==> config.mk <==
export PLATFORM = ihp-sg13g2
export DESIGN_NAME = axi4_lite_cmd_master
export DESIGN_NICKNAME = d
export VERILOG_FILES = /design/src/rtl/axi4_lite_cmd_master.sv
export SDC_FILE = /design/constraint.sdc
export NUM_CORES = 1
export LEC_CHECK = 0
export ABC_AREA = 1
export BUFFER_PORTS_ARGS = -buffer_cell sg13g2_buf_2
export CORE_UTILIZATION = 48
export DETAILED_ROUTE_END_ITERATION = 7
export GPL_ROUTABILITY_DRIVEN = 1
export GPL_TIMING_DRIVEN = 0
export HOLD_SLACK_MARGIN = 0.03
export MAX_ROUTING_LAYER = Metal4
export PLACE_DENSITY = 0.94
export SLEW_MARGIN = 20
export SYNTH_ARGS = -nofsm -noshare
export SYNTH_HDL_FRONTEND = slang
export SYNTH_SLANG_ARGS = --single-unit
==> constraint.sdc <==
create_clock -name aclk -period 1.3 [get_ports aclk]
set_input_delay 0.13 -clock aclk [delete_from_list [all_inputs] [get_ports aclk]]
set_output_delay 0.13 -clock aclk [all_outputs]
set_load 0.01 [all_outputs]
==> src/rtl/axi4_lite_cmd_master.sv <==
// axi4_lite_cmd_master: single-outstanding AXI4-Lite master driven by a command/response stream
// Define AXI4_LITE_CMD_MASTER_ERR_CNT_EN to add the saturating err_count output.
module axi4_lite_cmd_master #(
  parameter int A = 32,
  parameter int N = 4,
  parameter int ERR_CNT_W = 8
) (
  input  logic           aclk,
  input  logic           areset,
  input  logic           cmd_valid,
  output logic           cmd_ready,
  input  logic           cmd_write,
  input  logic [A-1:0]   cmd_addr,
  input  logic [N*8-1:0] cmd_wdata,
  input  logic [N-1:0]   cmd_wstrb,
  output logic           rsp_valid,
  input  logic           rsp_ready,
  output logic [N*8-1:0] rsp_rdata,
  output logic [1:0]     rsp_resp,
  output logic           rsp_write,
  output logic [A-1:0]   awaddr,
  output logic [2:0]     awprot,
  output logic           awvalid,
  input  logic           awready,
  output logic [N*8-1:0] wdata,
  output logic [N-1:0]   wstrb,
  output logic           wvalid,
  input  logic           wready,
  input  logic [1:0]     bresp,
  input  logic           bvalid,
  output logic           bready,
  output logic [A-1:0]   araddr,
  output logic [2:0]     arprot,
  output logic           arvalid,
  input  logic           arready,
  input  logic [N*8-1:0] rdata,
  input  logic [1:0]     rresp,
  input  logic           rvalid,
  output logic           rready
`ifdef AXI4_LITE_CMD_MASTER_ERR_CNT_EN
  ,
  output logic [ERR_CNT_W-1:0] err_count
`endif
);
  localparam logic [2:0] IDLE   = 3'd0;
  localparam logic [2:0] WR_REQ = 3'd1;
  localparam logic [2:0] WR_RSP = 3'd2;
  localparam logic [2:0] RD_REQ = 3'd3;
  localparam logic [2:0] RD_RSP = 3'd4;
  localparam logic [2:0] RSP    = 3'd5;
  logic [2:0] state;
  assign cmd_ready = state == IDLE;
  assign awprot = 3'b000;
  assign arprot = 3'b000;
  always_ff @(posedge aclk) begin
    if (areset) begin
      state <= IDLE;
      awvalid <= 1'b0;
      wvalid <= 1'b0;
      arvalid <= 1'b0;
      bready <= 1'b0;
      rready <= 1'b0;
      rsp_valid <= 1'b0;
      awaddr <= '0;
      araddr <= '0;
      wdata <= '0;
      wstrb <= '0;
      rsp_rdata <= '0;
      rsp_resp <= 2'b00;
      rsp_write <= 1'b0;
    end else begin
      case (state)
        IDLE: if (cmd_valid) begin
          awaddr <= cmd_addr;
          araddr <= cmd_addr;
          wdata <= cmd_wdata;
          wstrb <= cmd_wstrb;
          rsp_write <= cmd_write;
          awvalid <= cmd_write;
          wvalid <= cmd_write;
          arvalid <= ~cmd_write;
          state <= cmd_write ? WR_REQ : RD_REQ;
        end
        WR_REQ: begin
          // AW and W retire independently; a dropped valid counts as done
          awvalid <= awvalid & ~awready;
          wvalid <= wvalid & ~wready;
          if ((~awvalid | awready) && (~wvalid | wready)) begin
            bready <= 1'b1;
            state <= WR_RSP;
          end
        end
        WR_RSP: if (bvalid) begin
          rsp_resp <= bresp;
          rsp_rdata <= '0;
          bready <= 1'b0;
          rsp_valid <= 1'b1;
          state <= RSP;
        end
        RD_REQ: if (arready) begin
          arvalid <= 1'b0;
          rready <= 1'b1;
          state <= RD_RSP;
        end
        RD_RSP: if (rvalid) begin
          rsp_rdata <= rdata;
          rsp_resp <= rresp;
          rready <= 1'b0;
          rsp_valid <= 1'b1;
          state <= RSP;
        end
        RSP: if (rsp_ready) begin
          rsp_valid <= 1'b0;
          state <= IDLE;
        end
        default: state <= IDLE;
      endcase
    end
  end
`ifdef AXI4_LITE_CMD_MASTER_ERR_CNT_EN
  logic       cap;
  logic [1:0] cap_resp;
  always_comb begin
    cap = (state == WR_RSP && bvalid) || (state == RD_RSP && rvalid);
    cap_resp = state == WR_RSP ? bresp : rresp;
  end
  always_ff @(posedge aclk) begin
    if (areset) err_count <= '0;
    else if (cap && cap_resp != 2'b00 && ~&err_count) err_count <= err_count + 1'b1;
  end
`endif
endmodule

==> results.txt, run 1 <==
- Result of the run: finished with violations
- The checks that failed: fanout limit.
- For this run, the number of Yosys warnings is 1.
- Vias per Instance: roughly 5.3
- Critical Setup Path Class: register to register
* Routed wl Metal4: 1171 µm
- In this run the remaining antenna-violating nets after routing total 0.
* Vias: ~5600
- Cell variety after synth: 19
- The final layout contains routed wiring with a total length of 28590 µm.
- Switching share of total power: 0.2648
- The clock period could shrink to between 1000 and 1500 ps.
* Sequential fraction of design power: 0.491
* Top cells by area in the synthesized netlist: dfrbpq_1, a21oi_1, o21ai_1
- Delay contributed by the slowest stage of the critical path: 180 ps
* Detailed-route wire length per cell: roughly 27 µm
- The number of antenna violations at the first check in global routing came to 0.
* Buffer cell driving the clock tree root: buf_8
- Worst-case reg-to-reg path depth: 10
- Crit start category: register
* Final total power: approximately 13 mW
- Count of buffers from port buffering: approximately 260
* Area of the core region: 18880 µm²
* HP Start: rdata[0]
- The area growth from synthesis to layout is 54.74%.
- The complex-gate fraction of the synthesized area came to 0.2138.
- Standard cell with the maximum stage delay on the critical path: dfrbpq_1
- Global routing finished with a remaining overflow of 0.
- Metal2 Wirelength: about 16000 µm
* Area fraction in and, or, nand and nor cells after synthesis: 0.07484
* Portion of the post-synthesis area used by sequential elements: 0.5879
* Count of endpoints failing hold in the final timing report: 0
- STA classifies the critical path endpoint as a register.
- The floorplan step set the die width to 174.4 µm.
- Clock latency on the worst-skew pair, taken at its later pin, is about 290 ps.
- In this run the power spent charging and discharging nets is around 3.4 mW.
* Hold-critical path depth: 3
- In this run the power density over the cells is around 900 nW/µm².
* Internal Dissipation: between 9 and 10 mW
- The analysis attributes to cell leakage a power of 409.0 nW.
- The worst register-to-register path ends at wstrb[0].
- Deepest clock path buffer count: 2
- The floorplan step defined a die boundary enclosing around 30000 µm².
* Max-fanout violation count: 1
- Max Slew Vio Count: 0
- Setup violations remaining at the end of the flow were counted as 0.
- The pre-antenna-repair detailed-routing pass consisted of 4 iterations.
- Largest family of logic cells by synthesized area: compound AO/OA/AOI/OAI gates
- Mux contribution to synthesized area: 0
* Wire length on Metal3: between 10000 and 15000 µm
- Walking the worst path, the cells encountered are buf_8, buf_4, nor3_2, nand2_2, buf_4, buf_8, buf_2, buf_4, o21ai_1, a21oi_1.
* Total inserted antenna cells: 0
- The final layout contains 1171 nets.
- Of the total power, the clock network draws 0.217.
- Entering global routing, the biggest net connects 17 pins.
- Clock transition time at the flip-flop clock pins of the worst setup and hold paths: around 30 ps
- Adding up every negative setup slack in the final design gives 0 ps.
- Wire length of the first global-routing pass: a little over 40000 µm
- Number of I/O pins: 262
- The number of clock buffers added by TritonCTS is 17.
- The first routing iteration left between 400 and 500 violations.
- Syn_area_per_cell: roughly 16 µm²
- Drt drc: 0
* Post-Route Skew: between 9 and 10 ps
- Sum of net half-perimeters after detailed placement: approximately 21000 µm
- In the final layout, the share of cells above drive strength 1 is 0.3071.
* Number of clock sinks: 112
- The largest total area in the synthesized netlist belongs to dfrbpq_1.
- The worst hold path terminates at rsp_rdata[0].
- CP arrival: about 1400 ps
- Htree depth: 4
- Across every metal layer, demand over resource in global routing totals 0.1672.
- Of the total synthesized cell area, the portion taken by XOR and XNOR cells is 0.
- Sorting the synthesized cells by how often they occur yields a21oi_1, dfrbpq_1, o21ai_1.
- The worst pin sits at a relative slew slack of 0.8941.
- GPL Wtd Cong: slightly below 0.8
- The worst-case IR drop observed on VDD is roughly 15000 µV.
- Of the available clock period, the critical path in the final layout requires 0.9808.
* Worst reg2reg startpoint: state[0]
* Number of cells produced by synthesis: 580
- Top_reg_cell synth: dfrbpq_1
- Max_cap viols: 0
- Counting stages on the worst path, the most repeated cell is buf_4.
- In this run the worst path has a maximum fanout of 8.
* Number of register bits inferred by synthesis: roughly 110
- For flop-to-flop paths, the worst setup slack is about 25 ps.
- Vias in the first global route: between 5000 and 6000
- The share of synthesized area in the top cell type comes to 0.5879.
* Starting utilization of the core area: 0.4944
- Clock tree from TritonCTS: built
* Setup repair after global routing missed its margin: true
- For this floorplan the total number of well-tap instances is 0.
- After filler insertion, the fill cell instance count of the layout stands at between 700 and 800.
* Path type of the worst min-delay path: input port to register
- At the pin with the least slew margin, the transition time is 265.6 ps.
* WP data required: between 1000 and 1500 ps
* Achievable Freq: slightly below 800 MHz
- Die Ht: approximately 170 µm
- Of the total power, combinational logic draws 0.292.
* Post-synthesis instance area: a little over 9000 µm²
- Number of core rows: 36
## sequential cells by signal, indices dropped and copies added, names as in the netlist
name       cells
rsp_write      1
arvalid        1
awvalid        1
state          3
wvalid         1
bready         1
rsp_resp       2
rsp_rdata     32
wstrb          4
araddr        32
rready         1
rsp_valid      1
wdata         32
## final cells by class
class                      instances  area [µm²]  area share
sequential                       112        5490      0.3802
timing repair buffer             342        3478      0.2408
multi-input combinational        307        2716      0.1881
tie                              118       856.4     0.05930
clock buffer                      17       749.3     0.05188
buffer                            77       704.0     0.04874
inverter                          82       448.2     0.03103
## critical path, delay by kind of cell, from the launching register on
kind / cells / cell delay, ps
buf+inv: 6 / 570
simple gates: 2 / 210
flops: 1 / 180
compound gates: 2 / 200
## stage by stage
stage / util / setup WS (ps) / cells / hold slack, ps / area, µm²
6_report: 0.7651 / 24.94 / 1055 / 35.02 / 14440
5_1_grt: 0.7651 / -20.91 / 1055 / 30.91 / 14440
4_1_cts: 0.7523 / 1.354 / 1046 / 30.26 / 14200
3_5_place_dp: 0.6766 / -402.8 / 990 / 270.4 / 12770
3_3_place_gp: 0.6616 / 160.2 / 951 / 262.1 / 12490
2_1_floorplan: - / 331.3 / 696 / 182.7 / 10180
## worst max-delay path by stage
stage	slack (ps)	depth (start not counted)	from	to
after floorplan	330	8	state[1]	rsp_rdata[0]
after global placement	160	8	state[1]	rsp_rdata[16]
after detailed placement	-400	11	state[0]	rsp_rdata[9]
after CTS	1	10	state[0]	wdata[26]
after global routing	-20	10	state[0]	wstrb[0]
final	20	10	state[0]	wstrb[0]
## cells in the final DEF, fill, tap and decap left out
| cell | count |
|---|---|
| buf_4 | 18 |
| nand2_2 | 3 |
| a21oi_2 | 2 |
| inv_1 | 81 |
| tielo | 6 |
| dfrbpq_2 | 2 |
| dlygate4sd3_1 | 43 |
| nand2_1 | 18 |
| nand2b_1 | 6 |
| tiehi | 112 |
| a21oi_1 | 110 |
| nor2b_1 | 9 |
| buf_2 | 270 |
| buf_16 | 16 |
| buf_8 | 9 |
| nor2_1 | 41 |
| buf_1 | 80 |
| o21ai_1 | 108 |
| dfrbpq_1 | 110 |
| inv_2 | 1 |
| nor3_2 | 3 |
| nand3_1 | 6 |
| nor3_1 | 1 |
## cells by family after synthesis
logic type,after synthesis
AOI/OAI and AO/OA,220
other,2
and+or+nand+nor,87
DFF,112
buffers and inverters,159
## metal layers
metal   share of wire  up-vias  GRT usage
Metal1              -     2770          -
Metal2           0.54     2632     0.3220
Metal3           0.41      201     0.1729
Metal4          0.041        0   0.004759
Metal5              0        -          -
## power groups by stage
| stage | registers (mW) | logic, mW | clock network (mW) |
|---|---|---|---|
| after floorplan | 6.51 | 1.59 | 0 |
| after global placement | 6.35 | 3.14 | 0 |
| after detailed placement | 6.40 | 3.40 | 0 |
| after CTS | 6.37 | 3.59 | 2.85 |
| after global routing | 6.45 | 4.10 | 2.97 |
| final | 6.39 | 3.80 | 2.82 |
## repair_timing
action,4_1_cts,5_1_grt
setup endpoints to repair,104,73
pin swaps,6,8
endpoints found under the hold margin,36,8
resized for setup,28,18
setup buffers,4,1
hold buffers,35,8
Power figures use the tool's default switching activity.
==> run 2, diff against run 1 <==
==> constraint.sdc (replaced) <==
create_clock -name aclk -period 1.3 [get_ports aclk]
set_input_delay 0.26 -clock aclk [delete_from_list [all_inputs] [get_ports aclk]]
set_output_delay 0.26 -clock aclk [all_outputs]
set_load 0.01 [all_outputs]
==> results.txt, run 2 (synthesized netlist as in run 1, its figures left out) <==
* Total congestion overflow: 0
- Clock transition time at the flip-flop clock pins of the worst setup and hold paths: about 30 ps
* Detailed-route wire length per cell: around 26 µm
- The clock drives around 110 sinks.
- Dividing the final minimum period by the clock period gives 0.9783.
* Vias per Instance: just over 5
* Synth-to-layout area growth: 47.26%
- Fraction of layout instances using a drive strength above 1: 0.3211
- Starting utilization of the core area: 0.4944
- Final total power: about 13 mW
* Pin count of the biggest net entering global routing: 17
- The max-fanout violation count was 1.
- The H-tree was split into 4 levels.
- In this run the vertical extent of the chip is between 150 and 200 µm.
- After routing the design area is between 10000 and 15000 µm².
- Path type of the worst min-delay path: input port to register
- Timing would allow up to around 790 MHz.
* Total detailed-routing wirelength: 26090 µm
- The checks that failed: fanout limit.
- In this run the horizontal extent of the chip is between 150 and 200 µm.
* Count of endpoints failing hold in the final timing report: 0
- Setup violations remaining at the end of the flow were counted as 0.
- Largest vdd supply drop: roughly 15000 µV
- The max-slew violation count was 0.
- Clock tree from TritonCTS: built
* Buffer cell driving the clock tree root: buf_8
* Nature of the critical path endpoint: register
- Once placement finished, the instance area stood at approximately 13000 µm².
- Inserted Clock Buffers: 17
* Tmin final: 1272 ps
* Critical Setup Path Class: register to register
- WP data required: between 1000 and 1500 ps
- No sink is reached through more buffers than the 2 on the longest clock path.
- Initial antenna violation count: 0
* Result of the run: finished with violations
- Metal2 Wirelength: roughly 14000 µm
- Clock latency on the worst-skew pair, taken at its later pin, is between 200 and 300 ps.
- The wire-length estimate of the detail-placed layout is around 21000 µm.
- Following the worst setup path forward leads to its endpoint at wstrb[0].
* Number of hold-repair buffers added at the cts stage: 0
- Vias in the first global route: between 5000 and 6000
* Normalized max-slew margin: 0.9087
- Number of core rows: 36
- The library cells used most frequently in the layout, excluding fill and tap cells, are buf_2, tiehi, a21oi_1.
- The most critical setup path has its startpoint at state[0].
- The congestion estimate from routability-driven global placement came to 0.7808.
- Final cell utilization of the core: 0.7281
* Wire length of the first global-routing pass: 38570 µm
* Post-Route Skew: between 9 and 10 ps
- Most common cell after layout, fill and taps aside: buf_2
- Routed wl Metal4: 593 µm
- The final route contains ~5000 vias.
- First drt pass iteration count: 4
- Total inserted antenna cells: 0
* Worst-Margin Slew: around 230 ps
- Die area: just over 30000 µm²
* CP arrival: ~1400 ps
- Worst reg2reg startpoint: state[0]
- In the post-route analysis, the smallest setup slack over all paths is between 20 and 30 ps.
- Crit start category: register
* Worst Hold Margin: 110.9 ps
- Across every metal layer, demand over resource in global routing totals 0.1551.
* Wire length on Metal3: approximately 11000 µm
* Number of violations reported at the end of detailed-routing iteration 0: around 320
- Drt drc: 0
- The largest registers in the layout are araddr (32), rsp_rdata (32), wdata (32).
- Number of tapcells: 0
* Max_cap viols: 0
- Power density relative to cell area: just over 900 nW/µm²
* Maximum fanout count along the critical path: 8
* Leakage power of the design: ~430 nW
- Buffers placed on the I/O ports in this run total between 200 and 300.
- After floorplanning, the core was sized to cover ~19000 µm².
- The endpoint identified for the worst register-to-register timing path is wstrb[0].
* Worst-case reg-to-reg path depth: 10
- The setup check on the worst reg-to-reg path leaves a slack of ~28 ps.
* Number of I/O pins: 262
- Post-layout net count: around 1100
- DRT antenna net count: 0
* Post-placement setup slack: -402.8 ps
-- run 2: how the worst min path moves through the flow --
stage,from,to,cells after the start
global route,areset,rready,2
detailed placement,wdata[18],wdata[18],2
floorplan,rsp_write,rsp_write,2
CTS,areset,rready,2
finish,areset,rready,2
global placement,rsp_write,rsp_write,2
-- run 2: critical path, stage by stage, from the launching register on --
cell      delay [ps]
dfrbpq_1         180
buf_8             80
buf_4             90
nor3_2           120
nand2_2           90
buf_4            100
buf_8             90
buf_2            100
buf_4            110
o21ai_1          120
a21oi_1           70
-- run 2: through the flow --
stage / setup TNS, ps / cells
after global placement: 0 / 951
final: 0 / 1012
after floorplan: 0 / 696
after CTS: 0 / 1011
after detailed placement: -24250 / 990
after global routing: -20.95 / 1012
-- run 2: repair_timing --
action / CTS / global route
setup buffers: 4 / 1
endpoints found under the setup margin: 104 / 75
pin swaps: 6 / 8
gates resized for setup: 28 / 20
-- run 2: area by class of cell --
type	instances	area (µm²)
fill	851	5133
buffer	77	705.8
sequential	112	5490
inverter	82	448.2
clock buffer	17	749.3
tie	118	856.4
timing repair buffer	299	2783
multi-input combinational	307	2711
-- run 2: where the power goes --
part	internal, mW	total [mW]	switching, mW
combinational	1.67	3.66	1.99
clock	1.84	2.82	0.980
sequential	5.99	6.37	0.382
total	9.50	12.9	3.35
-- run 2: per-layer routing --
layer,GRT usage,vias to the layer above,share of wire
Metal5,-,-,0
Metal4,0.002231,0,0.023
Metal3,0.1693,123,0.43
Metal2,0.2893,2332,0.55
Metal1,-,2688,-
==> run 3, diff against run 2 <==
--- a/config.mk
+++ b/config.mk
@@ -6,14 +6,14 @@
 export NUM_CORES = 1
 export LEC_CHECK = 0
 export ABC_AREA = 1
-export BUFFER_PORTS_ARGS = -buffer_cell sg13g2_buf_2
-export CORE_UTILIZATION = 48
+export CORE_UTILIZATION = 50
 export DETAILED_ROUTE_END_ITERATION = 7
+export DONT_BUFFER_PORTS = 1
 export GPL_ROUTABILITY_DRIVEN = 1
 export GPL_TIMING_DRIVEN = 0
 export HOLD_SLACK_MARGIN = 0.03
 export MAX_ROUTING_LAYER = Metal4
-export PLACE_DENSITY = 0.94
+export PLACE_DENSITY = 0.8
 export SLEW_MARGIN = 20
 export SYNTH_ARGS = -nofsm -noshare
 export SYNTH_HDL_FRONTEND = slang
==> results.txt, run 3 (synthesized netlist as in run 1, its figures left out) <==
- The final reports fail on fanout limit, setup timing.
- Vias per Instance: 5.768
- Synth-to-layout area growth: 26.87%
* Number of tapcells: 0
* Largest vdd supply drop: a little over 10000 µV
* DRT antenna net count: 0
* Final cell utilization of the core: 0.6565
- CP arrival: about 1500 ps
* Setup repair after global routing missed its margin: true
- At the pin with the least slew margin, the transition time is roughly 260 ps.
* Clk pwr share: 0.154
* Metal2 Wirelength: approximately 13000 µm
* Total global routing track utilization: 0.1396
* Most frequent cells in the layout: tiehi, a21oi_1, dfrbpq_1
- Fill cells in the final layout number about 860.
* Clock tree from TritonCTS: built
* Total congestion overflow: 0
* Number of violations reported at the end of detailed-routing iteration 0: 231
* Placed Instances: 735
* Most common cell after layout, fill and taps aside: tiehi
- Port buffering added 0 buffers.
* Total detailed-routing wirelength: 24500 µm
* Skew-Pair Late Insertion Delay: 340 ps
- The pre-antenna-repair detailed-routing pass consisted of 5 iterations.
- The number of antenna violations at the first check in global routing is 0.
- For the worst setup path, the data required time is about 1500 ps.
* Sequential fraction of design power: 0.595
- Counting along the longest clock path gives a buffer depth of 2.
- Grouping stages by cell kind, the critical path spends the most delay in buffers and inverters.
- Sum of net half-perimeters after detailed placement: around 19000 µm
* Starting utilization of the core area: 0.5175
* Cell-by-cell trace of the critical path: buf_8, buf_16, nor3_2, nand2_2, buf_8, buf_16, buf_16, buf_16, o21ai_1, a21oi_1
- Pin count of the biggest net entering global routing: 17
* Combined buffer and inverter count along the critical path: 6
- Post-Route Skew: ~9.6 ps
- Internal Dissipation: 8.271 mW
- The worst hold path belongs to the class input port to register.
- Fraction of layout instances using a drive strength above 1: 0.09391
* Crit start category: register
* Number of I/O pins: between 200 and 300
* Nature of the critical path endpoint: register
* Drt drc: 0
- Inserted Clock Buffers: 17
* Switching power of the nets: 3.033 mW
- Wire length of the first global-routing pass: 33160 µm
* Result of the run: finished with violations
* Vias: between 4000 and 5000
- In this run the number of cells on the critical path is 10.
- Detailed-route wire length per cell: between 30 and 40 µm
- Number of core rows: 35
- Of the total power, the share spent switching nets is 0.2683.
- Hold-critical path depth: 2
* Tcrit/Tclk final: 1.001
- Summing internal, switching and leakage power gives 11.30 mW.
- Die W: between 150 and 200 µm
* TNS Setup: -1.263 ps
- Vias in the first global route: 4311
- In this run the clock root is driven by a buf_4.
- Worst setup slack after layout: -1.263 ps
- By instance count, the cell type seen most on the critical path is buf_16.
- Worst-case reg-to-reg path depth: 10
- The largest registers in the layout are araddr (32), rsp_rdata (32), wdata (32).
- On the worst path, the slowest cell contributes a delay of approximately 180 ps.
* Maximum fanout count along the critical path: 8
* Achievable Freq: approximately 770 MHz
* Number of clock sinks: around 110
* Leakage power of the design: ~470 nW
- Post-layout net count: between 900 and 1000
- Reg area: around 5500 µm²
- Max-fanout violation count: 1
- Multi-input logic area: between 2000 and 3000 µm²
- Clock transition time at the flip-flop clock pins of the worst setup and hold paths: 40 ps
* Worst Hold Margin: 54.46 ps
- Summed over all nets, wire length on Metal4 after detailed routing comes to ~1000 µm.
- The critical path is of the register to register type.
- # setup viols final: 1
- The max-slew violation count was 0.
- Power density relative to cell area: roughly 950 nW/µm²
* Count of endpoints failing hold in the final timing report: 0
* Area of the core region: 18040 µm²
- The largest individual stage delay along the critical path comes from the cell dfrbpq_1.
- The repair_antennas step left the layout with diodes totalling 0.
- The clock tree synthesis step divided the H-tree into 4 levels.
- Die area: approximately 30000 µm²
- The die is about 170 µm tall.
- The tool flagged a number of max-cap violations equal to 0.
- Tmin final: roughly 1300 ps
* GPL Wtd Cong: between 0.7 and 0.8
* Post-layout instance count excluding filler cells: about 790
* Wire length on Metal3: between 10000 and 15000 µm
- Of the total power, combinational logic draws 0.251.
* Normalized max-slew margin: 0.8945
## run 3: cell types whose count changed in the layout (fill, tap and decap cells not counted), sizes merged
cell,before,now
buf,393,141
dlygate4sd3,0,28
## run 3: timing repair
| action | CTS | global route |
|---|---|---|
| gates resized for setup | 53 | 21 |
| setup buffers | 2 | 6 |
| endpoints found under the hold margin | 4 | 25 |
| endpoints found under the setup margin | 103 | 80 |
| pin swaps | 7 | 5 |
| hold buffers | 3 | 25 |
## run 3: final timing paths
path                   from      endpoint  slack (ps)
setup / recovery   state[0]      wdata[1]          -1
hold / removal     rdata[2]  rsp_rdata[2]          50
setup reg to reg   state[0]      wdata[1]          -1
hold reg to reg   wdata[14]     wdata[14]         320
## run 3: layout make-up
class / instances / area share
sequential: 112 / 0.4637
multi-input combinational: 307 / 0.2294
timing repair buffer: 75 / 0.09577
tie: 118 / 0.07233
buffer: 77 / 0.06788
inverter: 82 / 0.03785
clock buffer: 17 / 0.03310
## run 3: stage by stage
stage                     setup WS (ps)  area, µm²
after floorplan                   331.3      10180
after global placement            148.7      10180
after detailed placement         -424.4      10460
after CTS                        0.5805      11190
after global routing             -92.22      11840
final                            -1.263      11840
## run 3: per-layer routing
layer,GRT usage,up-vias,share of wire
Metal5,-,-,0
Metal4,0,0,0.041
Metal3,0.1531,158,0.42
Metal2,0.2621,2143,0.54
Metal1,-,2244,-
## run 3: power groups by stage
stage	Sequential, mW	Combinational [mW]	Clock (mW)
final	6.72	2.84	1.74
after global placement	6.76	1.88	0
after floorplan	6.51	1.59	0
after global routing	6.81	3.11	1.90
after CTS	6.74	2.48	1.77
after detailed placement	6.78	2.13	0
